<file path="src/rtl/next_pc_mux_pkg.sv">
// next_pc_mux_pkg: core-wide PC width, reset vector and next-PC source encoding
package next_pc_mux_pkg;
  localparam int XLEN = 32;
  localparam logic [XLEN-1:0] RESET_VECTOR = 32'h0000_0000;
  typedef enum logic [1:0] {
    PC_SRC_SEQ    = 2'b00,
    PC_SRC_BRANCH = 2'b01,
    PC_SRC_JUMP   = 2'b10,
    PC_SRC_RSVD   = 2'b11
  } pc_src_e;
endpackage

</file>
<file path="src/rtl/next_pc_mux_pc_reg.sv">
// next_pc_mux_pc_reg: architectural PC register with sync reset and stall
module next_pc_mux_pc_reg #(
  parameter int XLEN = next_pc_mux_pkg::XLEN,
  parameter logic [XLEN-1:0] RESET_VECTOR = next_pc_mux_pkg::RESET_VECTOR
) (
  input  logic            clk,
  input  logic            rst,
  input  logic            stall,
  input  logic [XLEN-1:0] d,
  output logic [XLEN-1:0] q
);
  logic [XLEN-1:0] pc_d, pc_q;
  always_comb pc_d = stall ? pc_q : d;
  always_ff @(posedge clk)
    if (rst) pc_q <= RESET_VECTOR;
    else pc_q <= pc_d;
  assign q = pc_q;
endmodule

</file>
<file path="src/rtl/next_pc_mux.sv">
// next_pc_mux: selects next PC (seq/branch/jump) and holds the PC register
// Optional misaligned-target flag enabled by NEXT_PC_MUX_ALIGN_CHECK_EN.
module next_pc_mux
  import next_pc_mux_pkg::*;
#(
  parameter int XLEN = next_pc_mux_pkg::XLEN,
  parameter logic [XLEN-1:0] RESET_VECTOR = next_pc_mux_pkg::RESET_VECTOR
) (
  input  logic            clk,
  input  logic            rst,
  input  logic            stall,
  input  logic [XLEN-1:0] pc_plus_4,
  input  logic [XLEN-1:0] branch_target,
  input  logic [XLEN-1:0] jump_target,
  input  logic [1:0]      pc_src,
  output logic [XLEN-1:0] next_pc,
  output logic [XLEN-1:0] pc,
  output logic            misalign_err
);
  always_comb begin
    next_pc = pc_plus_4;
    case (pc_src_e'(pc_src))
      PC_SRC_BRANCH: next_pc = branch_target;
      PC_SRC_JUMP:   next_pc = jump_target;
      default:       next_pc = pc_plus_4;
    endcase
  end
`ifdef NEXT_PC_MUX_ALIGN_CHECK_EN
  // only redirected targets are checked; pc_plus_4 is aligned by construction
  always_comb
    misalign_err = (pc_src_e'(pc_src) == PC_SRC_BRANCH || pc_src_e'(pc_src) == PC_SRC_JUMP)
                   && (next_pc[1:0] != 2'b00);
`else
  assign misalign_err = 1'b0;
`endif
  next_pc_mux_pc_reg #(.XLEN(XLEN), .RESET_VECTOR(RESET_VECTOR)) u_pc_reg (
    .clk  (clk),
    .rst  (rst),
    .stall(stall),
    .d    (next_pc),
    .q    (pc)
  );
endmodule

</file>
<file path="config.mk">
export PLATFORM = asap7
export DESIGN_NAME = next_pc_mux
export DESIGN_NICKNAME = d
export VERILOG_FILES = /design/src/rtl/next_pc_mux_pkg.sv /design/src/rtl/next_pc_mux_pc_reg.sv /design/src/rtl/next_pc_mux.sv
export SDC_FILE = /design/constraint.sdc
export NUM_CORES = 1
export LEC_CHECK = 0
export ABC_AREA = 1
export ABC_CLOCK_PERIOD_IN_PS = 210
export BUFFER_PORTS_ARGS = -buffer_cell BUFx2_ASAP7_75t_R
export CAP_MARGIN = 20
export CORE_MARGIN = 1.2
export CORE_UTILIZATION = 40
export CORNER = BC
export DETAILED_ROUTE_END_ITERATION = 8
export PLACE_DENSITY = 0.79
export SLEW_MARGIN = 20
export SYNTH_ARGS = -nofsm -noshare
export SYNTH_HDL_FRONTEND = slang
export SYNTH_SLANG_ARGS = --single-unit
</file>
<file path="constraint.sdc">
# times in ps, capacitances in fF
create_clock -name clk -period 210 [get_ports clk]
set_input_delay 21 -clock clk [delete_from_list [all_inputs] [get_ports clk]]
set_output_delay 21 -clock clk [all_outputs]
set_load 1 [all_outputs]
</file>
=== Word level (Yosys, flattened, before mapping) ===
Index checks and enable logic that the tools add are counted.

* Muxes and demuxes: 1
* Eq/ne operators: 2

{| class="wikitable"
|+ Operators with widths
! operator !! number
|-
| $pmux 32 s2 || 1
|-
| $eq 2x1->1 const B || 1
|-
| $eq 2x2->1 const B || 1
|}

* Word-level logic and storage cells: 4
* Register bits after elaboration: 32
* Output and inout bits: 65

=== Depth between registers and ports, before layout ===
Gate-level depths: netlist (run 1).

* Word-level depth: 2
* Depth in mapped cells: 7
* Depth with buffers taken out: 5

=== Cells and area by module ===
Synthesis (run 1) repeated with hierarchy kept, for this count alone.

* Cells, all modules: 411
* Area, all modules: 43.682 um^2

{| class="wikitable"
|+ Modules (own cells, without submodules)
! module !! area each (um^2) !! instances !! seq. area each (um^2) !! cells each
|-
| next_pc_mux_pc_reg || 24.626 || 1 || 9.331 || 171
|-
| next_pc_mux || 19.056 || 1 || 0.000 || 240
|}

=== Least setup slack after synthesis (run 1) ===
No wires, ideal clock.

* Kind: input to output
* Start point: input pc_src[1]
* End point: output next_pc[0]
* Data required time: 189.0 ps
* Stages on the path: 6
* Path buffers: 2
* Slack: 72.3 ps
* Arrival: 116.7 ps
* Path through: BUFx4f > XOR2x2 > BUFx6f > NOR2x1 > NOR2x1 > INVx1

* Word-level cells in the longest chain between the ends: 2

{| class="wikitable"
|+ Ends and longest elaborated chain
! what !! RTL line !! RTL
|-
| start, declared || next_pc_mux.sv:15 || <nowiki>input logic [1:0] pc_src,</nowiki>
|-
| $eq 2x2->1 / $eq 2x1->1 (equally long branches) || next_pc_mux.sv:22 || <nowiki>case (pc_src_e'(pc_src))</nowiki>
|-
| $pmux 32 s2 * || next_pc_mux.sv:22 ||
|-
| end, declared || next_pc_mux.sv:16 || <nowiki>output logic [XLEN-1:0] next_pc,</nowiki>
|}

Mark *: on every way between the ends. The rest lies on a longest branch, timed or not.

=== Worst setup path in the final report (run 1) ===
* Start point: input pc_src[0]
* End point: output next_pc[7]

The elaborated chain is that of the path after synthesis.

==> results of run 1 <==
how the worst min path moves through the flow:
stage	from	cells after the start	end	slack, ps
floorplan	pc_plus_4[28]	4	u_pc_reg.q[28]$_SDFFE_PP0N_	40
global placement	stall	3	u_pc_reg.q[4]$_SDFFE_PP0N_	50
finish	stall	3	u_pc_reg.q[0]$_SDFFE_PP0N_	10
detailed placement	stall	3	u_pc_reg.q[4]$_SDFFE_PP0N_	51
global route	stall	3	u_pc_reg.q[4]$_SDFFE_PP0N_	8
CTS	stall	3	u_pc_reg.q[4]$_SDFFE_PP0N_	8
worst min-delay path, delay by kind of cell:
kind | cells | cell delay [ps]
buf+inv | 2 | 27
compound gates | 1 | 11
cells in the mapped netlist, drive strengths merged:
| master | n |
|---|---|
| OA21 | 32 |
| TIELO | 1 |
| XOR2 | 1 |
| NAND2 | 32 |
| NAND3 | 64 |
| AOI21 | 32 |
| DFFHQN | 32 |
| NOR2 | 64 |
| INV | 132 |
| BUF | 27 |
metrics by stage:
stage                     util (%)  cell area (um2)
after floorplan                  -             43.4
after global placement        53.3             56.7
after detailed placement      53.3             56.7
after CTS                     53.8             57.3
after global routing          53.8             57.3
final                         53.8             57.3
placed cells by master, fill, tap and decap left out, drive strengths merged:
cell type,n
AOI21,32
BUF,184
DFFHQN,32
INV,132
NAND2,32
NAND3,64
NOR2,64
OA21,32
TIELO,1
XOR2,1
logic make-up after synthesis:
logic type / Yosys count / synth area share [%]
AO/OA/AOI/OAI: 64 / 16.1
XOR/XNOR: 1 / 0.370
AND/OR/NAND/NOR: 160 / 43.0
other: 1 / 0.101
buffers and inverters: 159 / 18.9
flip-flops: 32 / 21.5
final cells by class:
cell class | count | area share (%)
timing repair buffer | 177 | 23.5
tap | 76 | 3.87
multi-input combinational | 225 | 45.1
sequential | 32 | 16.3
tie | 1 | 0.0764
inverter | 132 | 10.2
clock buffer | 7 | 1.04
power by group:
part / internal, W / switching, W
Clock: 0.0000549 / 0.0000785
Sequential: 0.000249 / 0.00000500
Combinational: 0.000143 / 0.000177
Total: 0.000447 / 0.000261
per-layer routing:
metal	part of all wire, %	global-route usage, %	up-vias
M1	-	-	1530
M3	44	15.3	229
M2	38	16.9	1783
M4	10	3.31	89
M6	0	0	0
M7	0	0	-
M5	7.9	3.54	0
==> results by group, run 1 <==
Outcome
  • Status: complete, no violations

Die
  • Starting Density: 40.8%
  • Die Y: 12.8 um
  • Die ar.: 164 um2
  • Die Wd: 12.8 um
  • Area of the core: 106 um2
  • Num rows: 38
  • # IOs: 166

STA
  • Final hold slack: 9.69 ps
  • Worst-case clock skew: 0 ps
  • RSZ-0062 raised after global routing: no
  • Final critical-path share of the clock period: 85.3%
  • Pins Over Slew Limit: 0
  • TNS Setup: 0 ps
  • Final WS setup: 30.8 ps
  • Fmax achieved: 5.58 GHz
  • # setup viols final: 0
  • Final hold vios: 0
  • Final min period: 179 ps
  • Relative slew slack: 73.0%
  • Least-Margin Pin Slew: 86.5 ps

Final layout
  • Diode count: 0
  • Max reg flops: 32
  • Finished Layout Cells: 650
  • Nets: 675
  • Fill cells: 583
  • Layout Area Growth over Synthesis: 32.0%
  • Footprint of the multi-input gates: 25.8 um2
  • Sequential standard cell area: 9.33 um2
  • Layout cell share with drive strength beyond 1: 38.3%

Detailed routing
  • DR vias: 3631
  • Drc violations: 0
  • Routed vias/inst: 5.59
  • Routed Antenna Nets: 0
  • Drt pass-1 iters: 4
  • Routed WL: 1.07 mm
  • WL/cell: 1.65 um
  • Routed M2 length: 410 um
  • WL M4: 108 um
  • M3 wire length: 470 um
  • 1st-iter DRT viols: 68

Clocking
  • H-tree depth: 2
  • Clock slew at reported path FFs: 21 ps
  • CTS buffer count: 5
  • Resize count post-CTS: 0
  • Clock Latency Late Sink: 37 ps
  • CTS sink cnt: 32
  • Postcts setup bufs: 0
  • Hold_buf cts: 0
  • Max Root-Sink Buffers: 2
  • CTS tree: done
  • CTS root buf: BUFx2

Synthesis
  • Syn avg cell area: 0.104 um2
  • Cell count after synthesis: 417
  • Yosys top cell by area: NAND3x1
  • Top area cells in the synthesized netlist: NAND3x1 (24%), DFFHQNx1 (22%), INVx1 (13%)
  • Register area share after synthesis: 21.5%
  • YS warnings: 1
  • Synth unique cells: 14
  • Net count after synthesis: 518
  • #FFs+latches synth: 32
  • Post-synth top area share: 23.7%
  • Syn Std Cell Area: 43.4 um2

Setup path
  • Startpoint types: primary input
  • Flop-to-flop setup slack: 122 ps
  • Worst Setup EP: next_pc[7]
  • Setup crit end kind: output port
  • Critical Path Stages: 7
  • Critical path fanouts, max: 21
  • Bufs and invs on worst path: 4
  • Worst Path Arrival: 158 ps
  • Worst flop-to-flop path endpoint: u_pc_reg.q[30]$_SDFFE_PP0N_
  • Crit-path cells: BUFx2 -> BUFx3 -> NAND3x1 -> NAND2x1 -> NOR2x1 -> INVx1 -> BUFx2
  • Crit path max-delay family: buffers and inverters
  • Path type of the worst setup path: primary input to output port
  • Crit path largest cell delay: 32 ps
  • Beginning of the critical path: pc_src[0]
  • Cell repeated most along the worst path: BUFx2
  • FF-to-FF path depth: 4
  • Crit-path slowest cell: BUFx3
  • Worst EP required: 189 ps
  • R2R Path Start: u_pc_reg.q[30]$_SDFFE_PP0N_

Pwr
  • Tot Pwr: 0.000708 W
  • Power per cell area: 12400 nW/um2
  • VDD IR-drop max: 0.00470 V
  • Leakage power total: 32.1 nW

Placed design
  • # port buffers: 164
  • Dpl hpwl: 925 um
  • Placed Cells: 643
  • Gp weighted congestion: 0.534
  • DP Worst Slack: 37.7 ps

GRT
  • GRT overflow: 0
  • Vias in the first global route: 3628
  • First-pass GRT wire length: 1.71 mm
  • Largest net degree at the start of global routing: 33
  • Gr usage total: 7.97%

Hold path
  • Worst Hold Class: primary input to register

Job
  • Max Cap Viol: 0
(Power assumes the default switching activity.)
==> run 2: changes to the inputs <==
- ABC_AREA: 1 -> 0
- CORE_ASPECT_RATIO: default -> 1.1
- PLACE_DENSITY: 0.79 -> 0.83
==> run 2 against run 1 <==
Clock-buffer cell count rose by 1. Area after synthesis down 24%. Sequential power up 2%. Utilization fell by 0.51 points. Clock skew unchanged. Register-to-register slack better by 5 ps. Flip-flop and latch count unchanged. Final area fell by 27%. Clock power increased by 43%. Sequential share of layout area up 5.9 points. Maximum frequency down 11%. Combinational power fell by 24%.
==> results by group, run 2 <==
Die
  • Num rows: 34 (-11%)
  • Die Y: 11.9 um (-6.9%)
  • Starting Density: 41.9% (+1.2 points)
  • Area of the core: 78.8 um2 (-26%)
  • Die Wd: 11.1 um (-14%)
  • Die ar.: 132 um2 (-20%)
  • # IOs: 166 (unchanged)

Setup path
  • Critical Path Stages: 5 (-2)
  • Setup crit end kind: output port
  • Beginning of the critical path: pc_src[0]
  • FF-to-FF path depth: 3 (-1)
  • Critical path fanouts, max: 32 (+52%)
  • Flop-to-flop setup slack: 127 ps (+5 ps)
  • Crit-path slowest cell: XOR2x2
  • Crit path max-delay family: XOR/XNOR gates
  • Crit path largest cell delay: 55 ps (+23 ps)
  • Worst Path Arrival: 181 ps (+23 ps)
  • Cell repeated most along the worst path: BUFx2
  • Worst Setup EP: next_pc[11]
  • Bufs and invs on worst path: 2 (-2)
  • Worst flop-to-flop path endpoint: u_pc_reg.q[0]$_SDFFE_PP0N_
  • Startpoint types: primary input
  • Path type of the worst setup path: primary input to output port
  • R2R Path Start: u_pc_reg.q[0]$_SDFFE_PP0N_
  • Worst EP required: 189 ps (about the same)
  • Crit-path cells: BUFx2 -> XOR2x2 -> OR2x2 -> OA211x2 -> BUFx2

Placed design
  • DP Worst Slack: 10.1 ps (-27.6 ps)
  • # port buffers: 164 (unchanged)
  • Dpl hpwl: 759 um (-18%)
  • Gp weighted congestion: 0.556 (+4.0%)

Synthesis
  • Most used DFF post-synth: DFFHQNx1
  • Top post-synthesis cells by count: BUFx6f (34), INVx1 (34)
  • Yosys top cell by area: DFFHQNx1
  • Synth unique cells: 14 (unchanged)
  • Adder-cell share of the synthesized area: 0% (unchanged)
  • Net count after synthesis: 386 (-25%)
  • Cell count after synthesis: 285 (-32%)
  • XOR/XNOR Fraction of Synth Area: 0.485% (+0.12 points)
  • YS warnings: 1 (unchanged)
  • Syn Std Cell Area: 33.1 um2 (-24%)
  • Fraction of the mapped netlist area in simple logic gates: 25.9% (-17 points)
  • Async SR Flop Fraction: 0% (unchanged)
  • Top area cells in the synthesized netlist: DFFHQNx1 (28%), BUFx6f (15%), OA211x2 (11%)
  • Register area share after synthesis: 28.2% (+6.7 points)
  • Main combinational cell family by area after synthesis: simple AND/OR/NAND/NOR gates
  • #FFs+latches synth: 32 (unchanged)
  • Compound-Gate Fraction of Synth Area: 21.1% (+5.0 points)
  • Syn avg cell area: 0.116 um2 (+11%)
  • Post-synth top area share: 28.2% (+4.6 points)

Final layout
  • Commonest non-fill, non-tap cell in the layout: BUFx2
  • Layout cell share with drive strength beyond 1: 66.9% (+29 points)
  • Most frequent cells in the layout: BUFx2 (169), INVx1 (34)
  • Diode count: 0 (unchanged)
  • Max reg flops: 32 (unchanged)
  • Nets: 508 (-25%)
  • Layout Area Growth over Synthesis: 27.2%

STA
  • RSZ-0062 raised after global routing: no
  • Final min period: 202 ps (+23.1 ps)
  • # setup viols final: 0 (unchanged)
  • Final hold vios: 0 (unchanged)
  • Fmax achieved: 4.94 GHz (-11%)
  • Least-Margin Pin Slew: 83.3 ps (-3.23 ps)
  • TNS Setup: 0 ps (unchanged)
  • Final hold slack: 17.4 ps (+7.73 ps)
  • Final WS setup: 7.65 ps (-23.1 ps)
  • Pins Over Slew Limit: 0 (unchanged)
  • Final critical-path share of the clock period: 96.4% (+11 points)
  • Worst-case clock skew: 0 ps (unchanged)
  • Relative slew slack: 74.0% (+1.0 points)

Clocking
  • CTS tree: done
  • Clock slew at reported path FFs: 23 ps (+2 ps)
  • Resize count post-CTS: 0 (unchanged)
  • CTS root buf: BUFx2
  • Max Root-Sink Buffers: 2 (unchanged)
  • CTS buffer count: 5 (unchanged)
  • CTS sink cnt: 32 (unchanged)
  • Clock Latency Late Sink: 37 ps (about the same)
  • Postcts setup bufs: 0 (unchanged)
  • Hold_buf cts: 0 (unchanged)
  • H-tree depth: 2 (unchanged)

Detailed routing
  • Drt pass-1 iters: 3 (-1)
  • DR vias: 2975 (-18%)
  • Drc violations: 0 (unchanged)
  • M3 wire length: 414 um (-12%)
  • Routed Antenna Nets: 0 (unchanged)
  • WL/cell: 1.97 um (+19%)
  • Routed vias/inst: 6.25 (+12%)
  • WL M4: 119 um (+10%)
  • Routed WL: 936 um (-13%)
  • Routed M2 length: 315 um (-23%)
  • 1st-iter DRT viols: 42 (-38%)

Pwr
  • Switching portion of total power: 27.0% (-9.8 points)
  • Internal: 0.000505 W (+13%)
  • Leakage power total: 27.0 nW (-16%)
  • Power per cell area: 16500 nW/um2 (+33%)
  • Share of total power in combinational logic: 35.3% (-10 points)
  • Clock power frac: 27.4% (+8.5 points)
  • Seq pwr share: 37.3% (+1.5 points)
  • VDD IR-drop max: 0.00455 V (-3.2%)
  • Switching power: 0.000187 W (-28%)

GRT
  • First-pass GRT wire length: 1.39 mm (-19%)
  • Largest net degree at the start of global routing: 33 (unchanged)
  • GRT overflow: 0 (unchanged)
  • Vias in the first global route: 2928 (-19%)
  • Gr usage total: 8.29% (+0.32 points)

Outcome
  • Status: complete, no violations

Hold path
  • Worst Hold Class: primary input to register

Job
  • Max Cap Viol: 0 (unchanged)
==> run 2: worst min path at each step <==
| stage | start | cells past startpoint | end | slack (ps) |
|---|---|---|---|---|
| 2_1_floorplan | stall | 2 | u_pc_reg.q[27]$_SDFFE_PP0N_ | 33 |
| 3_3_place_gp | u_pc_reg.q[27]$_SDFFE_PP0N_ | 3 | u_pc_reg.q[27]$_SDFFE_PP0N_ | 52 |
| 3_5_place_dp | u_pc_reg.q[27]$_SDFFE_PP0N_ | 3 | u_pc_reg.q[27]$_SDFFE_PP0N_ | 53 |
| 4_1_cts | branch_target[27] | 3 | u_pc_reg.q[27]$_SDFFE_PP0N_ | 17 |
| 5_1_grt | branch_target[26] | 3 | u_pc_reg.q[26]$_SDFFE_PP0N_ | 16 |
| 6_report | branch_target[27] | 3 | u_pc_reg.q[27]$_SDFFE_PP0N_ | 17 |
==> run 2: cell type report <==
type                    count  area, um2
flip-flops and latches     32       9.33
well taps                  68       1.98
clock buffers               8      0.948
repair buffers            170       12.5
inverters                  34       1.49
multi-input cells         163       15.7
tie cells                   1     0.0437
fillers                   430       36.8
==> run 2: logic make-up after synthesis <==
family	count (synthesis)
AO/OA/AOI/OAI	64
XOR/XNOR	1
buffers and inverters	89
flip-flops	32
other	1
AND/OR/NAND/NOR	98
==> run 2: power groups by stage <==
stage               logic [W]  clock network (W)  registers, W
floorplan            0.000215                  0      0.000266
global placement     0.000244                  0      0.000266
detailed placement   0.000246                  0      0.000267
CTS                  0.000246           0.000192      0.000258
global route         0.000256           0.000198      0.000259
finish               0.000245           0.000190      0.000258
==> run 2: through the flow <==
stage | instances | util, % | power [W] | instance area [um2]
2_1_floorplan | 285 | - | 0.000481 | 33.1
3_5_place_dp | 468 | 52.1 | 0.000512 | 41.1
5_1_grt | 476 | 53.3 | 0.000712 | 42.0
4_1_cts | 476 | 53.3 | 0.000696 | 42.0
6_report | 476 | 53.3 | 0.000692 | 42.0
3_3_place_gp | 468 | 52.1 | 0.000510 | 41.1
==> run 2: routing by layer <==
layer / GRT usage [%] / part of all wire (%)
M2: 16.5 / 34
M3: 16.4 / 44
M4: 3.51 / 13
M5: 4.30 / 9.2
M6: 0 / 0
M7: 0 / 0
==> run 2: worst min-delay path, delay by kind of cell <==
family / cells / cell delay (ps)
AOI/OAI and AO/OA: 2 / 37
buffers and inverters: 1 / 10
==> run 3: changes to the inputs <==
- PLACE_DENSITY: 0.83 -> default
- PLACE_DENSITY_LB_ADDON: default -> 0.05
==> run 3 against run 2 <==
Utilization down 0.20 points. First-iteration DRC count up 64%. Total power down 6.5%. Clock-buffer cell count down 1. Critical path depth unchanged. Largest cell class unchanged. Highest routed layer unchanged.
==> results by group, run 3 (same netlist as run 2, synthesis figures left out) <==
Die
  • Starting Density: 41.9% (unchanged)
  • Num rows: 34 (unchanged)
  • Die ar.: 132 um2 (unchanged)
  • Die Y: 11.9 um (unchanged)
  • Die Wd: 11.1 um (unchanged)
  • # IOs: 166 (unchanged)
  • Area of the core: 78.8 um2 (unchanged)

STA
  • Pins Over Slew Limit: 0 (unchanged)
  • Final critical-path share of the clock period: 94.2% (-2.1 points)
  • Final hold vios: 0 (unchanged)
  • Final min period: 198 ps (-4.47 ps)
  • # setup viols final: 0 (unchanged)
  • Least-Margin Pin Slew: 81.0 ps (-2.21 ps)
  • Fmax achieved: 5.05 GHz (+2.3%)
  • RSZ-0062 raised after global routing: no
  • Worst-case clock skew: 0 ps (unchanged)
  • TNS Setup: 0 ps (unchanged)
  • Relative slew slack: 74.7% (+0.69 points)

Pwr
  • Leakage power total: 26.8 nW (-0.51%)
  • Switching portion of total power: 27.6% (+0.59 points)
  • Internal: 0.000469 W (-7.2%)
  • Switching power: 0.000179 W (-4.4%)
  • Tot Pwr: 0.000647 W (-6.5%)
  • Clock power frac: 22.4% (-5.0 points)
  • Power per cell area: 15500 nW/um2 (-6.1%)
  • Seq pwr share: 39.8% (+2.5 points)
  • VDD IR-drop max: 0.00322 V (-29%)
  • Share of total power in combinational logic: 37.7% (+2.4 points)

Final layout
  • Most frequent cells in the layout: BUFx2 (170), INVx1 (34)
  • Fill cells: 507 (+18%)
  • Layout Area Growth over Synthesis: 26.7%
  • Layout cell share with drive strength beyond 1: 66.8% (-0.081 points)
  • Commonest non-fill, non-tap cell in the layout: BUFx2
  • Finished Layout Cells: 475 (-0.21%)
  • Final Util: 53.1% (-0.20 points)
  • Nets: 508 (unchanged)
  • Final instance area: 41.9 um2 (-0.38%)
  • Max reg flops: 32 (unchanged)
  • Diode count: 0 (unchanged)

Detailed routing
  • WL M4: 150 um (+26%)
  • M3 wire length: 356 um (-14%)
  • Drc violations: 0 (unchanged)
  • Routed M2 length: 347 um (+10%)
  • Drt pass-1 iters: 4 (+1)
  • WL/cell: 1.96 um (-0.54%)
  • DR top layer: M5
  • Routed WL: 929 um (-0.75%)
  • Routed vias/inst: 5.96 (-4.7%)
  • Routed Antenna Nets: 0 (unchanged)
  • 1st-iter DRT viols: 69 (+64%)
  • DR vias: 2830 (-4.9%)

Clocking
  • Postcts setup bufs: 0 (unchanged)
  • Clock Latency Late Sink: 36 ps (about the same)
  • CTS root buf: BUFx2
  • CTS tree: done
  • H-tree depth: 2 (unchanged)
  • CTS sink cnt: 32 (unchanged)
  • Clock slew at reported path FFs: 21 ps (-2 ps)
  • Resize count post-CTS: 0 (unchanged)
  • CTS buffer count: 5 (unchanged)
  • Hold_buf cts: 0 (unchanged)
  • Max Root-Sink Buffers: 2 (unchanged)

Setup path
  • Flop-to-flop setup slack: 128 ps (about the same)
  • Crit path max-delay family: XOR/XNOR gates
  • Crit path largest cell delay: 54 ps (about the same)
  • Path type of the worst setup path: primary input to output port
  • Setup crit end kind: output port
  • Critical path fanouts, max: 32 (unchanged)
  • Startpoint types: primary input
  • FF-to-FF path depth: 3 (unchanged)
  • Worst flop-to-flop path endpoint: u_pc_reg.q[24]$_SDFFE_PP0N_
  • Crit-path cells: BUFx2 -> XOR2x2 -> OR2x2 -> OA211x2 -> BUFx2
  • Crit-path slowest cell: XOR2x2
  • Worst EP required: 189 ps (about the same)
  • Cell repeated most along the worst path: BUFx2
  • R2R Path Start: u_pc_reg.q[24]$_SDFFE_PP0N_
  • Worst Path Arrival: 177 ps (-4 ps)
  • Bufs and invs on worst path: 2 (unchanged)

GRT
  • Largest net degree at the start of global routing: 33 (unchanged)
  • GRT overflow: 0 (unchanged)
  • Vias in the first global route: 2778 (-5.1%)
  • First-pass GRT wire length: 1.40 mm (+0.65%)
  • Gr usage total: 8.37% (+0.080 points)

Hold path
  • Hold depth: 3 (unchanged)
  • Worst Hold Class: primary input to register
  • End of the worst hold path: u_pc_reg.q[26]$_SDFFE_PP0N_
  • Hold path startpoint: branch_target[26]

Placed design
  • Dpl hpwl: 745 um (-1.9%)
  • # port buffers: 164 (unchanged)
  • Placed inst area: 41.2 um2 (+0.28%)
  • Gp weighted congestion: 0.549 (-1.2%)
  • Placed Cells: 468 (unchanged)

Job
  • Max Cap Viol: 0 (unchanged)

Outcome
  • Status: complete, no violations
==> run 3: changes by cell type in the layout (fill, tap and decap cells not counted), sizes merged <==
cell	delta
BUF	-1
==> run 3: final cells by class <==
class / count / area (um2) / area share [%]
well taps: 68 / 1.98 / 4.74
tie cells: 1 / 0.0437 / 0.104
multi-input cells: 163 / 15.7 / 37.5
clock buffers: 7 / 0.671 / 1.60
flip-flops and latches: 32 / 9.33 / 22.3
repair buffers: 170 / 12.7 / 30.2
inverters: 34 / 1.49 / 3.55
==> run 3: worst max-delay path by stage <==
stage | start | end | slack (ps) | cells after the start
global route | pc_src[0] | next_pc[28] | 6 | 5
floorplan | pc_src[0] | u_pc_reg.q[0]$_SDFFE_PP0N_ | 56 | 7
finish | pc_src[0] | next_pc[1] | 12 | 5
CTS | pc_src[0] | next_pc[28] | 14 | 5
detailed placement | pc_src[0] | next_pc[28] | 14 | 5
global placement | pc_src[0] | next_pc[30] | 14 | 5
==> run 3: power by group through the flow <==
stage / sequential [W] / clock (W) / combinational, W
6_report: 0.000258 / 0.000145 / 0.000244
5_1_grt: 0.000259 / 0.000155 / 0.000257
4_1_cts: 0.000258 / 0.000147 / 0.000247
3_5_place_dp: 0.000267 / 0 / 0.000247
3_3_place_gp: 0.000266 / 0 / 0.000246
2_1_floorplan: 0.000266 / 0 / 0.000215
==> run 3: worst reg2reg max path, stage by stage (launching register included) <==
cell      delay, ps
DFFHQNx1         37
INVx1            10
AND3x1           19
AO21x2           12
==> run 3: metal layers <==
| layer | vias up | track usage, % |
|---|---|---|
| M1 | 1166 | - |
| M2 | 1355 | 17.9 |
| M3 | 230 | 13.8 |
| M4 | 79 | 5.96 |
| M5 | 0 | 4.01 |
| M6 | 0 | 0 |
| M7 | - | 0 |
==> run 3: per-stage QoR <==
step                hold WS (ps)  setup slack [ps]
global route                15.9              6.28
floorplan                   32.9              56.5
CTS                         17.5              13.6
global placement            52.3              14.0
detailed placement          52.6              13.7
finish                      18.2              12.1
